Note: the PDK is modified. The flow below ran on IHP SG13G2 with a modified .lib file, in which the cells' delays, pin capacitances and power were randomly rescaled. The results are therefore not those of the original IHP SG13G2. The other PDK files (.lef, .gds, wire RC) are unchanged.

`src/rtl/vram_scan_arbiter.sv`:
```
// Single-port framebuffer arbiter: VGA scan-out owns one read slot per upscaled pixel and a
// small write FIFO retires game-logic pixel writes in the remaining clocks.
module vram_scan_arbiter #(
    parameter int FB_W        = 160,
    parameter int FB_H        = 120,
    parameter int SCALE_LOG2  = 2,
    parameter int ADDR_W      = 15,
    parameter int WFIFO_DEPTH = 4
) (
    input  logic              clk,
    input  logic              rst_n,
    input  logic [9:0]        x,
    input  logic [9:0]        y,
    input  logic              active_video,
    input  logic              hsync_i,
    input  logic              vsync_i,
    input  logic              wr_valid,
    output logic              wr_ready,
    input  logic [ADDR_W-1:0] wr_addr,
    input  logic [11:0]       wr_data,
    output logic [ADDR_W-1:0] mem_addr,
    output logic              mem_we,
    output logic [11:0]       mem_wdata,
    input  logic [11:0]       mem_rdata,
    output logic [3:0]        red,
    output logic [3:0]        green,
    output logic [3:0]        blue,
    output logic              hsync_o,
    output logic              vsync_o,
    output logic              wr_drop
);

    localparam int PTR_W = (WFIFO_DEPTH > 1) ? $clog2(WFIFO_DEPTH) : 1;
    localparam int CNT_W = PTR_W + 1;
    localparam logic [ADDR_W:0] FB_LIMIT = (ADDR_W + 1)'(FB_W * FB_H);

    typedef struct packed {
        logic [ADDR_W-1:0] addr;
        logic [11:0]       data;
    } wr_req_t;

    // Constant multiply by FB_W built from one shifted add per set bit (160 = 128 + 32).
    function automatic logic [ADDR_W-1:0] mul_fb_w(input logic [ADDR_W-1:0] row);
        logic [ADDR_W-1:0] acc;
        acc = '0;
        for (int i = 0; i < ADDR_W; i++) begin
            if (FB_W[i]) acc = acc + (row << i);
        end
        return acc;
    endfunction

    // ------------------------------------------------------------------ slot decode
    logic              rd_slot;
    logic [ADDR_W-1:0] rd_addr;

    assign rd_slot = active_video && (x[SCALE_LOG2-1:0] == '0);
    assign rd_addr = mul_fb_w(ADDR_W'(y >> SCALE_LOG2)) + ADDR_W'(x >> SCALE_LOG2);

    // ------------------------------------------------------------------ write FIFO
    wr_req_t          fifo_q [WFIFO_DEPTH];
    wr_req_t          head;
    logic [PTR_W-1:0] wr_ptr_q, wr_ptr_d;
    logic [PTR_W-1:0] rd_ptr_q, rd_ptr_d;
    logic [CNT_W-1:0] cnt_q, cnt_d;
    logic             rdy_en_q;
    logic             push;
    logic             pop;
    logic             head_in_range;

    assign wr_ready      = rdy_en_q && (cnt_q != CNT_W'(WFIFO_DEPTH));
    assign push          = wr_valid && wr_ready;
    assign pop           = !rd_slot && (cnt_q != '0);
    assign head          = fifo_q[rd_ptr_q];
    assign head_in_range = {1'b0, head.addr} < FB_LIMIT;

    always_comb begin
        wr_ptr_d = push ? wr_ptr_q + PTR_W'(1) : wr_ptr_q;
        rd_ptr_d = pop  ? rd_ptr_q + PTR_W'(1) : rd_ptr_q;
        unique case ({push, pop})
            2'b10:   cnt_d = cnt_q + CNT_W'(1);
            2'b01:   cnt_d = cnt_q - CNT_W'(1);
            default: cnt_d = cnt_q;
        endcase
    end

    // NOTE: FIFO storage carries no reset; the count alone decides what is valid, which keeps
    // the array as plain registers/RAM without a reset fan-out.
    always_ff @(posedge clk) begin
        if (push) fifo_q[wr_ptr_q] <= '{addr: wr_addr, data: wr_data};
    end

    always_ff @(posedge clk or negedge rst_n) begin
        if (!rst_n) begin
            wr_ptr_q <= '0;
            rd_ptr_q <= '0;
            cnt_q    <= '0;
            rdy_en_q <= 1'b0;
        end else begin
            wr_ptr_q <= wr_ptr_d;
            rd_ptr_q <= rd_ptr_d;
            cnt_q    <= cnt_d;
            rdy_en_q <= 1'b1;
        end
    end

    // ------------------------------------------------------------------ RAM port
    logic [ADDR_W-1:0] mem_addr_q, mem_addr_d;
    logic              mem_we_q, mem_we_d;
    logic [11:0]       mem_wdata_q, mem_wdata_d;
    logic              wr_drop_q, wr_drop_d;

    // NOTE: every signal gets its default before the branches, so no path leaves a latch.
    always_comb begin
        mem_addr_d  = mem_addr_q;
        mem_we_d    = 1'b0;
        mem_wdata_d = mem_wdata_q;
        wr_drop_d   = wr_drop_q;
        if (rd_slot) begin
            mem_addr_d = rd_addr;
        end else if (pop) begin
            if (head_in_range) begin
                mem_addr_d  = head.addr;
                mem_wdata_d = head.data;
                mem_we_d    = 1'b1;
            end else begin
                wr_drop_d = 1'b1;
            end
        end
    end

    // NOTE: state registers use non-blocking assignments so every flop samples pre-edge values.
    always_ff @(posedge clk or negedge rst_n) begin
        if (!rst_n) begin
            mem_addr_q  <= '0;
            mem_we_q    <= 1'b0;
            mem_wdata_q <= '0;
            wr_drop_q   <= 1'b0;
        end else begin
            mem_addr_q  <= mem_addr_d;
            mem_we_q    <= mem_we_d;
            mem_wdata_q <= mem_wdata_d;
            wr_drop_q   <= wr_drop_d;
        end
    end

    assign mem_addr  = mem_addr_q;
    assign mem_we    = mem_we_q;
    assign mem_wdata = mem_wdata_q;
    assign wr_drop   = wr_drop_q;

    // ------------------------------------------------------------------ pixel / sync pipe
    // Stage 1 sees mem_addr, stage 2 sees mem_rdata, the output registers form stage 3.
    logic [1:0]  act_pipe_q;
    logic [1:0]  rd_pipe_q;
    logic [2:0]  hs_pipe_q;
    logic [2:0]  vs_pipe_q;
    logic [11:0] pix_q, pix_d;
    logic [11:0] rgb_q, rgb_d;

    always_comb begin
        pix_d = rd_pipe_q[1] ? mem_rdata : pix_q;
        rgb_d = act_pipe_q[1] ? pix_d : 12'h000;
    end

    always_ff @(posedge clk or negedge rst_n) begin
        if (!rst_n) begin
            act_pipe_q <= '0;
            rd_pipe_q  <= '0;
            hs_pipe_q  <= '1;
            vs_pipe_q  <= '1;
            pix_q      <= '0;
            rgb_q      <= '0;
        end else begin
            act_pipe_q <= {act_pipe_q[0], active_video};
            rd_pipe_q  <= {rd_pipe_q[0], rd_slot};
            hs_pipe_q  <= {hs_pipe_q[1:0], hsync_i};
            vs_pipe_q  <= {vs_pipe_q[1:0], vsync_i};
            pix_q      <= pix_d;
            rgb_q      <= rgb_d;
        end
    end

    assign red     = rgb_q[11:8];
    assign green   = rgb_q[7:4];
    assign blue    = rgb_q[3:0];
    assign hsync_o = hs_pipe_q[2];
    assign vsync_o = vs_pipe_q[2];

endmodule

```
`config.mk`:
```
export PLATFORM = ihp-sg13g2
export DESIGN_NAME = vram_scan_arbiter
export DESIGN_NICKNAME = d
export VERILOG_FILES = /design/src/rtl/vram_scan_arbiter.sv
export SDC_FILE = /design/constraint.sdc
export NUM_CORES = 1
export LEC_CHECK = 0
export BUFFER_PORTS_ARGS = -buffer_cell sg13g2_buf_2
export CORE_MARGIN = 20
export CORE_UTILIZATION = 39
export CTS_CLUSTER_SIZE = 8
export DETAILED_ROUTE_END_ITERATION = 10
export LIB_FILES = /design/modified/sg13g2_stdcell_typ_1p20V_25C.lib
export REMOVE_ABC_BUFFERS = 1
export SLEW_MARGIN = 40
export SYNTH_ARGS = -nofsm -noshare
export SYNTH_HDL_FRONTEND = slang
export SYNTH_SLANG_ARGS = --single-unit
```
`constraint.sdc`:
```
create_clock -name clk -period 1.75 [get_ports clk]
set_input_delay 0.4375 -clock clk [delete_from_list [all_inputs] [get_ports clk]]
set_output_delay 0.4375 -clock clk [all_outputs]
set_load 0.005 [all_outputs]
```
`ihp-sg13g2_excerpts/config.mk`:
```
# Some lines of ihp-sg13g2/config.mk
# A value set with ?= is a default, which the design's own settings replace.
export DONT_USE_CELLS += \
sg13g2_lgcp_1 \
sg13g2_sighold \
sg13g2_slgcp_1 \
sg13g2_dfrbp_2
export IO_PLACER_V ?= Metal2
export IO_PLACER_H ?= Metal3
export CORE_MARGIN ?= 17.5
export PLACE_DENSITY ?= 0.65
export MIN_ROUTING_LAYER    ?= Metal2
export MAX_ROUTING_LAYER    ?= Metal5
```
`ihp-sg13g2_excerpts/tech.lef`:
```
# Some lines of ihp-sg13g2/lef/sg13g2_tech.lef
LAYER Metal1
  TYPE ROUTING ;
  DIRECTION HORIZONTAL ;
  PITCH 0.42 ;
  WIDTH 0.16 ;
END Metal1
LAYER Metal2
  TYPE ROUTING ;
  DIRECTION VERTICAL ;
  PITCH 0.48 ;
  WIDTH 0.20 ;
END Metal2
LAYER Metal3
  TYPE ROUTING ;
  DIRECTION HORIZONTAL ;
  PITCH 0.42 ;
  WIDTH 0.20 ;
END Metal3
LAYER Metal4
  TYPE ROUTING ;
  DIRECTION VERTICAL ;
  PITCH 0.48 ;
  WIDTH 0.20 ;
END Metal4
LAYER Metal5
  TYPE ROUTING ;
  DIRECTION HORIZONTAL ;
  PITCH 0.42 ;
  WIDTH 0.20 ;
END Metal5
# Some lines of ihp-sg13g2/lef/sg13g2_stdcell.lef
SITE CoreSite
  CLASS CORE ;
  SIZE 0.48 BY 3.78 ;
END CoreSite
```
`ihp-sg13g2_excerpts/setRC.tcl`:
```
# Some lines of ihp-sg13g2/setRC.tcl
# kohm/um and pF/um, for estimates until the routed wires are extracted.
set_layer_rc -layer Metal2 -resistance 2.53519E-03 -capacitance 1.69121E-04
set_layer_rc -layer Metal3 -resistance 1.54329E-03 -capacitance 1.82832E-04
set_layer_rc -layer Metal4 -resistance 6.31424E-04 -capacitance 1.66454E-04
set_layer_rc -layer Metal5 -resistance 6.84051E-04 -capacitance 8.57431E-05
set_wire_rc -signal -resistance 2.07259E-03 -capacitance 1.73072E-04
set_wire_rc -clock -resistance 2.48603E-03 -capacitance 1.44812E-04
```
`ihp-sg13g2_excerpts/modified/cells.lib`:
```
/* modified .lib (not the original values) */
/* An excerpt, not the whole library; the values are the modified ones that the flow read. It holds,
   for a selection of cell families, the type with the most instances after synthesis (run 1). Some
   cells of the worst setup path after layout (run 1) are included. Some of that path's arcs have
   their delay table, with only the index points near the path's slews and loads. Of an arc's
   conditions, only those that set its delay on the path are kept. The other tables are samples, cut
   to their first index points. Everything else is left out. */
/* /design/modified/sg13g2_stdcell_typ_1p20V_25C.lib (modified) */
library (sg13g2_stdcell_typ_1p20V_25C) {
  delay_model : table_lookup;
  capacitive_load_unit (1,pf);
  leakage_power_unit : "1pW";
  time_unit : "1ns";
  voltage_unit : "1V";
  nom_voltage : 1.2;
  power_lut_template (POWER_7x7ds1) {
    variable_1 : input_transition_time;
    variable_2 : total_output_net_capacitance;
  }
  lu_table_template (TIMING_DELAY_7x7ds1) {
    variable_1 : input_net_transition;
    variable_2 : total_output_net_capacitance;
  }
  power_lut_template (passive_POWER_7x1ds1) {
    variable_1 : input_transition_time;
  }
  cell (sg13g2_a21oi_1) {
    area : 9.072;
    cell_leakage_power : 202.624;
    pin (Y) {
      direction : "output";
      function : "!((A1*A2)+B1)";
      timing () {
        related_pin : "A1";
        timing_sense : negative_unate;
        timing_type : combinational;
        cell_rise (TIMING_DELAY_7x7ds1) {
          index_1 ("0.0186, 0.0966");
          index_2 ("0.001, 0.0234");
          values ( \
            "0.0318989, 0.121518", \
            "0.0494005, 0.14359" \
          );
        }
      }
    }
    pin (A1) {
      direction : "input";
      capacitance : 0.00437018;
    }
    pin (A2) {
      direction : "input";
      capacitance : 0.00442176;
    }
    pin (B1) {
      direction : "input";
      capacitance : 0.00417352;
    }
  }
  cell (sg13g2_a21oi_2) {
    area : 14.5152;
    pin (Y) {
      direction : "output";
      function : "!((A1*A2)+B1)";
      timing () {
        related_pin : "A2";
        timing_sense : negative_unate;
        timing_type : combinational;
        cell_rise (TIMING_DELAY_7x7ds1) {
          index_1 ("0.0186, 0.0966");
          index_2 ("0.0468, 0.078, 0.1296");
          values ( \
            "0.126292, 0.187716, 0.289207", \
            "0.148822, 0.210333, 0.311849" \
          );
        }
      }
    }
    pin (A1) {
      direction : "input";
      capacitance : 0.00842891;
    }
    pin (A2) {
      direction : "input";
      capacitance : 0.00881641;
    }
    pin (B1) {
      direction : "input";
      capacitance : 0.00817816;
    }
  }
  cell (sg13g2_and2_1) {
    area : 9.072;
    cell_leakage_power : 319.255;
    pin (X) {
      direction : "output";
      function : "(A*B)";
      timing () {
        related_pin : "A";
        timing_sense : positive_unate;
        timing_type : combinational;
        cell_rise (TIMING_DELAY_7x7ds1) {
          index_1 ("0.0186, 0.0966, 0.174");
          index_2 ("0.001, 0.0234, 0.039");
          values ( \
            "0.078231, 0.159397, 0.210966", \
            "0.116215, 0.198529, 0.250009", \
            "0.141141, 0.22443, 0.276177" \
          );
        }
      }
    }
    pin (A) {
      direction : "input";
      capacitance : 0.00305107;
    }
    pin (B) {
      direction : "input";
      capacitance : 0.00304334;
    }
  }
  cell (sg13g2_buf_1) {
    area : 7.2576;
    cell_leakage_power : 147.825;
    pin (X) {
      direction : "output";
      function : "A";
      timing () {
        related_pin : "A";
        timing_sense : positive_unate;
        timing_type : combinational;
        cell_rise (TIMING_DELAY_7x7ds1) {
          index_1 ("0.0966, 0.174, 0.3294");
          index_2 ("0.039, 0.0648");
          values ( \
            "0.140799, 0.193224", \
            "0.15647, 0.208984", \
            "0.179716, 0.231992" \
          );
        }
      }
    }
    pin (A) {
      direction : "input";
      capacitance : 0.0026029;
    }
  }
  cell (sg13g2_buf_8) {
    area : 23.5872;
    pin (X) {
      direction : "output";
      function : "A";
      timing () {
        related_pin : "A";
        timing_sense : positive_unate;
        timing_type : combinational;
        cell_rise (TIMING_DELAY_7x7ds1) {
          index_1 ("0.174, 0.3294, 0.6408");
          index_2 ("0.001, 0.1872");
          values ( \
            "0.0863415, 0.141807", \
            "0.112306, 0.17103", \
            "0.148105, 0.213805" \
          );
        }
      }
    }
    pin (A) {
      direction : "input";
      capacitance : 0.00985065;
    }
  }
  cell (sg13g2_dfrbpq_1) {
    area : 48.9888;
    cell_leakage_power : 816.826;
    pin (Q) {
      direction : "output";
      function : "IQ";
      timing () {
        related_pin : "CLK";
        timing_sense : non_unate;
        timing_type : rising_edge;
        cell_rise (TIMING_DELAY_7x7ds1) {
          index_1 ("0.0186, 0.0966, 0.174");
          index_2 ("0.0648, 0.108, 0.18");
          values ( \
            "0.235719, 0.319399, 0.458823", \
            "0.262252, 0.345987, 0.4855", \
            "0.28012, 0.363829, 0.503287" \
          );
        }
      }
    }
    pin (CLK) {
      direction : "input";
      capacitance : 0.00279738;
      internal_power () {
        rise_power (passive_POWER_7x1ds1) {
          index_1 ("0.0186, 0.0966");
          values ( \
            "0.00684902, 0.00660951" \
          );
        }
      }
    }
    pin (D) {
      direction : "input";
      capacitance : 0.00143382;
    }
    pin (RESET_B) {
      direction : "input";
      capacitance : 0.00513753;
    }
    ff (IQ,IQN) {
      clear : "RESET_B'";
      clocked_on : "CLK";
      next_state : "D";
    }
  }
  cell (sg13g2_inv_1) {
    area : 5.4432;
    cell_leakage_power : 91.3546;
    pin (Y) {
      direction : "output";
      function : "!(A)";
      timing () {
        related_pin : "A";
        timing_sense : negative_unate;
        timing_type : combinational;
        cell_rise (TIMING_DELAY_7x7ds1) {
          index_1 ("0.0186, 0.0966");
          index_2 ("0.001, 0.0234");
          values ( \
            "0.0226212, 0.0933866", \
            "0.0438167, 0.140117" \
          );
        }
      }
    }
    pin (A) {
      direction : "input";
      capacitance : 0.00367034;
    }
  }
  cell (sg13g2_mux2_1) {
    area : 18.144;
    cell_leakage_power : 310.387;
    pin (X) {
      direction : "output";
      function : "(!S*A0)+(S*A1)";
      timing () {
        related_pin : "S";
        timing_sense : negative_unate;
        timing_type : combinational;
        when : "(A0 * !A1)";
        cell_fall (TIMING_DELAY_7x7ds1) {
          index_1 ("0.174, 0.3294");
          index_2 ("0.001, 0.0234");
          values ( \
            "0.224189, 0.300617", \
            "0.259587, 0.336125" \
          );
        }
      }
      internal_power () {
        related_pin : "S";
        rise_power (POWER_7x7ds1) {
          index_1 ("0.0186, 0.0966");
          index_2 ("0.001, 0.0234, 0.039");
          values ( \
            "0.00789679, 0.00822791, 0.00825184", \
            "0.00781732, 0.00813166, 0.00818246" \
          );
        }
      }
    }
    pin (A0) {
      direction : "input";
      capacitance : 0.00378155;
    }
    pin (A1) {
      direction : "input";
      capacitance : 0.00392307;
    }
    pin (S) {
      direction : "input";
      capacitance : 0.00686842;
    }
  }
  cell (sg13g2_nand2_1) {
    area : 7.2576;
    cell_leakage_power : 188.49;
    pin (Y) {
      direction : "output";
      function : "!(A*B)";
      timing () {
        related_pin : "A";
        timing_sense : negative_unate;
        timing_type : combinational;
        cell_rise (TIMING_DELAY_7x7ds1) {
          index_1 ("0.0186, 0.0966, 0.174");
          index_2 ("0.001, 0.0234");
          values ( \
            "0.0156754, 0.0599336", \
            "0.0301569, 0.089364", \
            "0.0373837, 0.112683" \
          );
        }
      }
    }
    pin (A) {
      direction : "input";
      capacitance : 0.00372285;
    }
    pin (B) {
      direction : "input";
      capacitance : 0.00384177;
    }
  }
  cell (sg13g2_nor2_1) {
    area : 7.2576;
    cell_leakage_power : 153.408;
    pin (Y) {
      direction : "output";
      function : "!(A+B)";
      timing () {
        related_pin : "A";
        timing_sense : negative_unate;
        timing_type : combinational;
        cell_rise (TIMING_DELAY_7x7ds1) {
          index_1 ("0.0186, 0.0966");
          index_2 ("0.001, 0.0234");
          values ( \
            "0.0373336, 0.153896", \
            "0.0583934, 0.181596" \
          );
        }
      }
    }
    pin (A) {
      direction : "input";
      capacitance : 0.00316231;
    }
    pin (B) {
      direction : "input";
      capacitance : 0.00303582;
    }
  }
  cell (sg13g2_o21ai_1) {
    area : 9.072;
    cell_leakage_power : 252.014;
    pin (Y) {
      direction : "output";
      function : "!((A1+A2)*B1)";
      timing () {
        related_pin : "A2";
        timing_sense : negative_unate;
        timing_type : combinational;
        cell_fall (TIMING_DELAY_7x7ds1) {
          index_1 ("0.0186, 0.0966, 0.174");
          index_2 ("0.001, 0.0234, 0.039");
          values ( \
            "0.0279189, 0.0949078, 0.140481", \
            "0.0444216, 0.119806, 0.165967", \
            "0.0534426, 0.140333, 0.188682" \
          );
        }
      }
      internal_power () {
        related_pin : "B1";
        rise_power (POWER_7x7ds1) {
          index_1 ("0.0186, 0.0966");
          index_2 ("0.001, 0.0234");
          values ( \
            "0.000932116, 0.00121478", \
            "0.000847703, 0.00108487" \
          );
        }
      }
    }
    pin (A1) {
      direction : "input";
      capacitance : 0.00401214;
    }
    pin (A2) {
      direction : "input";
      capacitance : 0.00397531;
    }
    pin (B1) {
      direction : "input";
      capacitance : 0.00381946;
    }
  }
  cell (sg13g2_or2_1) {
    area : 9.072;
    cell_leakage_power : 143.619;
    pin (X) {
      direction : "output";
      function : "(A+B)";
      timing () {
        related_pin : "A";
        timing_sense : positive_unate;
        timing_type : combinational;
        cell_rise (TIMING_DELAY_7x7ds1) {
          index_1 ("0.0186, 0.0966, 0.174");
          index_2 ("0.001, 0.0234");
          values ( \
            "0.0597487, 0.129681", \
            "0.0991422, 0.16963", \
            "0.124547, 0.195956" \
          );
        }
      }
    }
    pin (A) {
      direction : "input";
      capacitance : 0.00303656;
    }
    pin (B) {
      direction : "input";
      capacitance : 0.00282546;
    }
  }
  cell (sg13g2_tiehi) {
    area : 7.2576;
    cell_leakage_power : 92.9058;
    pin (L_HI) {
      direction : "output";
      function : "1";
    }
  }
  cell (sg13g2_xnor2_1) {
    area : 14.5152;
    cell_leakage_power : 311.627;
    pin (Y) {
      direction : "output";
      function : "!(A^B)";
      timing () {
        related_pin : "A";
        timing_sense : non_unate;
        timing_type : combinational;
        cell_rise (TIMING_DELAY_7x7ds1) {
          index_1 ("0.0186, 0.0966, 0.174");
          index_2 ("0.001, 0.0234");
          values ( \
            "0.0609236, 0.208785", \
            "0.0917703, 0.244813", \
            "0.110933, 0.275931" \
          );
        }
      }
    }
    pin (A) {
      direction : "input";
      capacitance : 0.00730833;
    }
    pin (B) {
      direction : "input";
      capacitance : 0.0066148;
    }
  }
}
```
Results with the modified .lib:
# Yosys cells after proc, flatten, opt, wreduce, memory -nomap -nowiden
# Memories as Yosys holds them, arrays and structs flattened.
# Cells that the tools add are included.
[totals]
reg_bits = 71
ram_bits = 108
input_bits = 65
output_inout_bits = 44
elab_cells = 51
memories = 1
[memory_table]
columns = ["memory", "words", "word_bits", "rd", "rd_ports_with_merged_regs", "write_ports", "line", "source"]
rows = [
  ["fifo_q", 4, 27, 1, 0, 1, "60", "wr_req_t fifo_q [WFIFO_DEPTH];"],
]
[op_classes]
addsub = 6
order_cmp = 1
n_eq_ne = 3
muxes = 11
n_bitwise = 2
reduce_logical = 13
[op_table]
columns = ["cell", "n"]
rows = [
  ["$mux W15", 3],
  ["$mux W12", 2],
  ["$add A13 B15 Y15", 1],
  ["$add A15 B8 Y15", 1],
  ["$lt A15 B15 Y1 const B", 1],
  ["$pmux W3 S2", 1],
  ["$reduce_and A3 Y1", 2],
  ["$reduce_bool A2 Y1", 3],
  ["$mux W1", 5],
  ["$add A2 B1 Y2 const B", 2],
  ["$logic_and A1 B1 Y1", 4],
  ["$add A3 B1 Y3 const B", 1],
  ["$ne A3 B3 Y1 const B", 1],
  ["$reduce_bool A3 Y1", 1],
  ["$sub A3 B1 Y3 const B", 1],
  ["$eq A2 B1 Y1 const B", 1],
  ["$eq A2 B2 Y1 const B", 1],
  ["$logic_not A2 Y1", 1],
  ["$not A1 Y1", 2],
  ["$reduce_and A2 Y1", 1],
  ["$logic_not A1 Y1", 1],
]

# Longest topological paths before layout
# Gate-level depths: netlist (run 1).
[depth]
word_depth = 6
mapped_depth = 11
ltp_nobuf = 8

# Least setup slack after synthesis (run 1)
# No wires, ideal clock.
[synth_path]
path_kind = "input port to flip-flop"
start = "in y[8]"
end = "reg mem_addr_q[12], in the netlist mem_addr[12]"
setup_time_ns = 0.086
t_arrival_ns = 1.321
required_ns = 1.664
setup_slack_ns = 0.343
stages = 8
n_path_buf = 1
path_cell_list = "buf_8 > inv_2 > mux2_1 > and2_1 > a21oi_2 > mux2_1 > xnor2_1 > o21ai_1"
[synth_between]
elab_chain_cells = 3
[synth_rtl]
columns = ["item", "line", "source"]
rows = [
  ["start: declaration", "13", "input logic [9:0] y,"],
  ["$add A13 B15 Y15", "47", "if (FB_W[i]) acc = acc + (row << i);"],
  ["$add A15 B8 Y15", "57", "assign rd_addr = mul_fb_w(ADDR_W'(y >> SCALE_LOG2)) + ADDR_W'(x >> SCALE_LOG2);"],
  ["$mux W15", "118", "if (rd_slot) begin"],
  ["end signal: assignment", "139", "mem_addr_q <= mem_addr_d;"],
  ["end: declaration", "107", "logic [ADDR_W-1:0] mem_addr_q, mem_addr_d;"],
]
# Every way passes these cells.
# A chain may end at the register's enable or synchronous reset.

# Final worst setup path (run 1)
[layout_path]
start = "reg rd_ptr_q[0]"
end = "reg mem_wdata_q[11], in the netlist mem_wdata[11]"
[layout_between]
elab_chain_cells = 3
[layout_rtl]
columns = ["item", "line", "source"]
rows = [
  ["start: declaration", "63", "logic [PTR_W-1:0] rd_ptr_q, rd_ptr_d;"],
  ["start signal: assignment", "100", "rd_ptr_q <= rd_ptr_d;"],
  ["$mem_v2 Z4 W27 (*)", "--", ""],
  ["$lt A15 B15 Y1", "74", "assign head_in_range = {1'b0, head.addr} < FB_LIMIT;"],
  ["$reduce_and A3 Y1 (no line)", "--", ""],
  ["end signal: assignment", "141", "mem_wdata_q <= mem_wdata_d;"],
  ["end: declaration", "109", "logic [11:0] mem_wdata_q, mem_wdata_d;"],
]
# Every way passes the cells marked *; elsewhere a longest branch is shown, timed or not.

# The excerpt's cells in the synthesized netlist (run 1)
[synth_cells_by_type]
columns = ["cell", "n", "area_um2"]
rows = [
  ["dfrbpq_1", 179, 8769.0],
  ["mux2_1", 135, 2449.4],
  ["o21ai_1", 37, 335.7],
  ["nand2_1", 29, 210.5],
  ["a21oi_1", 24, 217.7],
  ["inv_1", 19, 103.4],
  ["xnor2_1", 18, 261.3],
  ["and2_1", 18, 163.3],
  ["buf_1", 15, 108.9],
  ["nor2_1", 14, 101.6],
  ["buf_8", 7, 165.1],
  ["or2_1", 7, 63.5],
  ["a21oi_2", 2, 29.0],
  ["tiehi", 1, 7.3],
  ["other types (23)", 114, 2099.0],
  ["total", 619, 15084.7],
]

# Worst setup path after layout (run 1), arc by arc
# With extracted wires. A load is pins plus wire; the timer also models wire resistance, so a delay can differ from the table's value at that load.
[layout_path_start]
path_kind = "flip-flop to flip-flop"
launch_clock_arrival_ns = 0.2694
[layout_path_arcs]
columns = ["cell", "pins", "edges", "input_wire_delay_ns", "in_slew_ns", "fanout", "output_load_pF", "arc_delay_ns"]
rows = [
  ["dfrbpq_1", "CLK to Q", "rise to rise", 0.0000, 0.0190, 7, 0.0734, 0.2516],
  ["buf_8", "A to X", "rise to rise", 0.0010, 0.2102, 8, 0.1253, 0.1286],
  ["mux4_1", "S0 to X", "rise to fall", 0.0020, 0.0577, 2, 0.0151, 0.3080],
  ["a21oi_1", "A1 to Y", "fall to rise", 0.0002, 0.0882, 2, 0.0134, 0.0994],
  ["o21ai_1", "A2 to Y", "rise to fall", 0.0002, 0.0941, 3, 0.0191, 0.1043],
  ["a21oi_2", "A2 to Y", "fall to rise", 0.0001, 0.0905, 5, 0.0487, 0.1505],
  ["buf_1", "A to X", "rise to rise", 0.0009, 0.1512, 7, 0.0638, 0.2016],
  ["mux2_1", "S to X", "rise to fall", 0.0013, 0.1926, 1, 0.0031, 0.2355],
]
[layout_path_end]
t_arrival_ns = 1.7546
required_ns = 1.9388
setup_slack_ns = 0.1842

Results with the modified .lib:
==> flow_summary.json, run 1 <==
{
  "status": "finished, violations left",
  "violations": "fanout limit",
  "hold_class": "reg2reg",
  "hold-path-cell-count": 0,
  "p_per_area_nw_per_um2": 708,
  "setup_tns_ns": 0,
  "nets": 972,
  "die_h_um": 237,
  "grtUsageTotal": 0.0613,
  "leakage_uw": 2.13,
  "die_x_um": 237,
  "cts_tree": "done",
  "critPathCapture": "mem_wdata[11]",
  "endpoint_kind": "flip-flop",
  "cts_setup_buffers": 0,
  "comb_power_share": 0.283,
  "critPathLaunchType": "flip-flop",
  "ir_drop_v": 0.00447,
  "clk_pin_slew_ns": 0.02,
  "drtIter0Drc": 176,
  "finalSetupViolations": 0,
  "totalWireLength_um": 25700,
  "grt_overflow_total": 0,
  "wl_metal3_um": 12500,
  "power_frac_seq": 0.433,
  "core_sq_um": 37800,
  "p_int_uw": 9270,
  "post_cts_resized": 0,
  "cap_violations": 0,
  "switchingPower_uw": 3780,
  "rr_startpoint": "rd_ptr_q[0]",
  "wire_per_inst_um": 28.0,
  "fill_cells": 2088,
  "clockPowerShare": 0.284,
  "clk_path_buf_depth": 3,
  "clockRootBuffer": "buf_8",
  "timing.critical_path.from": "rd_ptr_q[0]",
  "final_cells": 918,
  "viasPerCell": 5.59,
  "gp_congestion": 0.498,
  "yosys_warnings": 1,
  "tightest_slew_ns": 0.355,
  "clkLatencyLatePin_ns": 0.28,
  "rsz0062_at_grt": "no",
  "grt_pass1_vias": 5671,
  "ys_top_cells_by_area": "dfrbpq_1 (58%), mux2_1 (16%), mux4_1 (6.8%)",
  "cp_max_fo": 8,
  "syn-cell-area_sq_um": 15100,
  "numCtsBuffers": 49,
  "worstPathArrival_ns": 1.75,
  "netlist.area_leader.share": 0.581,
  "die_area_sq_um": 56000,
  "wl_metal4_um": 109,
  "rrSetupSlack_ns": 0.18,
  "io_buffers": 106,
  "fin_crit_sh": 0.895,
  "finalHoldViolations": 0,
  "yosys_register_bits": 179,
  "crit_required_ns": 1.94,
  "critical_path_class": "reg2reg",
  "finalClockSkew_ns": 0.00845,
  "grt_max_degree": 17,
  "num_tap_cells": 0,
  "placed_cells": 856,
  "rr_worst_depth": 7,
  "drtAntennaViolNets": 0,
  "synth_cells": 619,
  "yosysUniqueCellTypes": 37,
  "drt-metal2-wl_um": 13100,
  "yosysTopAreaCell": "dfrbpq_1",
  "dr.pass1.iters": 4,
  "antenna_found_initial": 0,
  "switching_share": 0.290,
  "n_antenna_cell": 0,
  "slew_viol_final": 0,
  "grt_pass1_wl_um": 38900,
  "whs_ns": 0.132,
  "post-route-min-period_ns": 1.57,
  "rows": 51,
  "clkSinkCount": 179,
  "start_util": 0.399,
  "holdBufCountCts": 0,
  "syn2layout_area_growth_pct": 22.2,
  "syn_avg_cell_area_sq_um": 24.4,
  "max_freq_mhz": 639,
  "pin_count": 109,
  "dr_total_vias": 5128,
  "r2r-end": "mem_wdata[11]",
  "maxSlewHeadroom": 0.858,
  "hpwl_um": 19400,
  "drv_fanout": 1,
  "ys_seq_area_frac": 0.581,
  "drcViolationCount": 0,
  "drive_gt1_frac": 0.215,
  "h-tree-depth": 5
}
-- layer usage --
metal | vias to the layer above | global-route usage | share of wire
Metal4 | 0 | 0 | 0.0042
Metal3 | 29 | 0.108 | 0.49
Metal2 | 2254 | 0.140 | 0.51
Metal1 | 2845 | - | -
Metal5 | - | 0 | 0
-- layout by cell type, fill, tap and decap left out, drive strengths merged, types with 2 or more instances in the layout --
| cell type | count |
|---|---|
| mux2 | 135 |
| nor4 | 3 |
| inv | 21 |
| dfrbpq | 179 |
| a21oi | 26 |
| nor2b | 11 |
| nor2 | 14 |
| and2 | 18 |
| nor3 | 11 |
| nand2 | 29 |
| xor2 | 4 |
| tiehi | 109 |
| or3 | 2 |
| or2 | 7 |
| a221oi | 5 |
| xnor2 | 18 |
| nand2b | 6 |
| buf | 235 |
| a22oi | 6 |
| nand3 | 7 |
| nand3b | 3 |
| o21ai | 37 |
| mux4 | 27 |
-- area by class of cell --
cell class                 instances  area [sq um]  share of cell area
sequential                       179          8770               0.476
multi-input combinational        374          5600               0.304
clock buffer                      62          1620              0.0880
timing repair buffer             173          1530              0.0833
tie                              109           791              0.0429
inverter                          21           118             0.00640
-- how the worst min path moves through the flow --
| stage | start | endpoint |
|---|---|---|
| final | vs_pipe_q[1] | vs_pipe_q[2] |
| after global routing | hs_pipe_q[0] | hs_pipe_q[1] |
| after CTS | hs_pipe_q[0] | hs_pipe_q[1] |
| after detailed placement | vs_pipe_q[1] | vs_pipe_q[2] |
| after global placement | rd_pipe_q[0] | rd_pipe_q[1] |
| after floorplan | act_pipe_q[0] | act_pipe_q[1] |
-- through the flow --
step	worst slack, ns	util	total power [uW]	instance area [sq um]
finish	0.184	0.487	13100	18400
global route	0.0517	0.487	13800	18400
CTS	0.156	0.487	13200	18400
detailed placement	0.154	0.444	9440	16800
global placement	0.197	0.444	9350	16800
floorplan	-0.792	-	8280	15300
-- registers in the layout (all words and copies together), names as in the netlist, 3 cells and up --
name and cells:
mem_addr 15, fifo_q 108, pix_q 12, rgb_q 12, hs_pipe_q 3, vs_pipe_q 3, cnt_q 3, mem_wdata 12
-- power by group through the flow --
| stage | registers [uW] | clock network [uW] | logic, uW |
|---|---|---|---|
| 2_1_floorplan | 5670 | 0 | 2620 |
| 3_3_place_gp | 5690 | 0 | 3660 |
| 3_5_place_dp | 5700 | 0 | 3740 |
| 4_1_cts | 5690 | 3770 | 3750 |
| 5_1_grt | 5810 | 3950 | 4060 |
| 6_report | 5650 | 3710 | 3690 |
-- cells in the mapped netlist (all sizes together) --
cell type  instances
a21oi             26
and2              18
nor2              14
mux4              27
a21o               1
tiehi              1
and3               1
or3                2
nand2b             6
nand3b             3
or2                7
nand2             29
xor2               4
inv               21
nand4              1
and4               1
a221oi             5
nand3              7
nor3              11
o21ai             37
xnor2             18
a22oi              6
or4                1
dfrbpq           179
buf               44
nor2b             11
mux2             135
nor4               3
-- worst max-delay path, stage by stage (launching register included) --
cell	delay, ns
dfrbpq_1	0.25
buf_8	0.13
mux4_1	0.31
a21oi_1	0.10
o21ai_1	0.10
a21oi_2	0.15
buf_1	0.20
mux2_1	0.24
-- cell families after synthesis --
| logic type | after synthesis | synth area share |
|---|---|---|
| AO/OA/AOI/OAI | 75 | 0.0486 |
| flip-flops | 179 | 0.581 |
| multiplexers | 162 | 0.231 |
| XOR/XNOR | 22 | 0.0212 |
| buffers and inverters | 65 | 0.0469 |
| AND/OR/NAND/NOR | 115 | 0.0710 |
| other | 1 | 0.000481 |
No activity file was read; power rests on OpenSTA's default activity.
==> inputs of run 2 (changes only) <==
clock period = 1.3 ns   (was 1.75 ns; I/O delays follow)
Results with the modified .lib:
==> run 2 against run 1 <==
Net effect:
- clock power increased by 35%
- worst setup slack worse by 0.12 ns
- cell count is 6.9% higher
- sequential power grew 34%
- the flow still finishes with violations (fanout limit)
- fmax rose by 27%
==> flow_summary.json, run 2 (synthesized netlist as in run 1, its figures left out) <==
{
  "io_buffers": 106,
  "violations": "fanout limit",
  "syn2layout_area_growth_pct": 26.4,
  "dr_total_vias": 5296,
  "fin_crit_sh": 0.948,
  "dr.pass1.iters": 4,
  "pin_count": 109,
  "cp_slowest_cell": "mux4_1",
  "drive_gt1_frac": 0.220,
  "cp_max_fo": 8,
  "largest_reg_flops": 108,
  "ir_drop_v": 0.0138,
  "switching_share": 0.291,
  "rr_worst_depth": 10,
  "rr_startpoint": "rd_ptr_q[0]",
  "endpoint_kind": "flip-flop",
  "status": "finished, violations left",
  "cp_top_family": "multiplexers",
  "p_per_area_nw_per_um2": 954,
  "rows": 51,
  "worstPathCellList": "buf_8 > mux4_1 > a21oi_2 > o21ai_1 > a21oi_2 > buf_1 > buf_8 > mux2_1 > nand2_1 > o21ai_1",
  "clkSinkCount": 179,
  "clockPowerShare": 0.276,
  "clk_pin_slew_ns": 0.02,
  "drtIter0Drc": 160,
  "placed_cells": 907,
  "totalWireLength_um": 26400,
  "finalHoldViolations": 0,
  "finalClockSkew_ns": 0.0250,
  "min-delay-start": "active_video",
  "wire_per_inst_um": 26.9,
  "die_h_um": 237,
  "max_freq_mhz": 811,
  "post-route-min-period_ns": 1.23,
  "whs_ns": 0.108,
  "hold-path-cell-count": 1,
  "grt_pass1_vias": 5860,
  "tightest_slew_ns": 0.388,
  "cap_violations": 0,
  "max_stage_delay_ns": 0.32,
  "die_x_um": 237,
  "die_area_sq_um": 56000,
  "slew_viol_final": 0,
  "crit_required_ns": 1.50,
  "grt_max_degree": 17,
  "drv_fanout": 1,
  "min_to": "act_pipe_q[0]",
  "p_int_uw": 12900,
  "switchingPower_uw": 5290,
  "clockRootBuffer": "buf_8",
  "regMostFlops": "fifo_q",
  "start_util": 0.399,
  "grtUsageTotal": 0.0626,
  "power_frac_seq": 0.417,
  "h-tree-depth": 5,
  "critical_path_class": "reg2reg",
  "numCtsBuffers": 49,
  "clk_path_buf_depth": 3,
  "n_antenna_cell": 0,
  "final_cells": 981,
  "final_common_cell": "dfrbpq_1",
  "drcViolationCount": 0,
  "gp_congestion": 0.499,
  "critPathBufInv": 3,
  "finalPower_uw": 18200,
  "antenna_found_initial": 0,
  "clkLatencyLatePin_ns": 0.29,
  "critPathLaunchType": "flip-flop",
  "rrSetupSlack_ns": 0.07,
  "num_tap_cells": 0,
  "viasPerCell": 5.40,
  "drtAntennaViolNets": 0,
  "holdBufCountCts": 0,
  "grt_pass1_wl_um": 40000,
  "core_sq_um": 37800,
  "finalSetupViolations": 0,
  "leakage_uw": 2.07,
  "hpwl_um": 19900,
  "grt_overflow_total": 0,
  "r2r-end": "mem_addr[12]",
  "maxSlewHeadroom": 0.845,
  "nets": 1035,
  "worstPathArrival_ns": 1.43,
  "comb_power_share": 0.307,
  "cts_tree": "done",
  "hold_class": "in2reg",
  "final_cell_mix": "dfrbpq_1 (178), mux2_1 (135), buf_2 (131), tiehi (109), buf_1 (100)"
}
-- run 2: worst max-delay path by stage --
stage           startpoint             to  slack, ns  depth (start not counted)
2_1_floorplan     wr_valid   fifo_q[0][0]      -1.13                          3
3_3_place_gp          y[4]   mem_addr[12]      -0.01                         10
3_5_place_dp          y[4]   mem_addr[12]      -0.02                          8
4_1_cts        rd_ptr_q[0]  mem_wdata[11]       0.02                          8
5_1_grt        rd_ptr_q[0]   mem_wdata[0]     -0.005                          8
6_report       rd_ptr_q[0]   mem_addr[12]       0.07                         10
-- run 2: per-stage QoR --
stage	TNS (ns)	worst slack, ns	instance area, sq um	utilization
6_report	0	0.0673	19100	0.504
2_1_floorplan	-87.44	-1.13	15300	-
5_1_grt	-0.0151	-0.00531	19100	0.504
4_1_cts	0	0.0185	19000	0.501
3_3_place_gp	-0.0119	-0.0119	17300	0.458
3_5_place_dp	-0.103	-0.0184	17300	0.458
-- run 2: area by class of cell --
cell class,count,area (sq um)
clock buffers,62,1620
fillers,2083,18800
inverters,21,118
multi-input cells,374,5620
flip-flops and latches,179,8770
tie cells,109,791
repair buffers,236,2160
-- run 2: power groups by stage --
stage | registers, uW | logic, uW | clock network (uW)
3_3_place_gp | 7610 | 5370 | 0
3_5_place_dp | 7620 | 5470 | 0
2_1_floorplan | 7630 | 3520 | 0
5_1_grt | 7780 | 6140 | 5350
4_1_cts | 7610 | 5540 | 5090
6_report | 7580 | 5580 | 5020
-- run 2: repair_timing --
| action | 4_1_cts | 5_1_grt |
|---|---|---|
| endpoints found under the hold margin | 0 | 0 |
| setup endpoints to repair | 9 | 67 |
| gates resized for setup | 2 | 7 |
| setup buffers | 2 | 10 |
| pin swaps | 0 | 4 |
-- run 2: per-layer routing --
layer	global-route usage	up-vias	wire length, um
Metal2	0.147	2293	13900
Metal4	0	0	74
Metal1	-	2980	-
Metal3	0.107	23	12500
Metal5	0	-	0
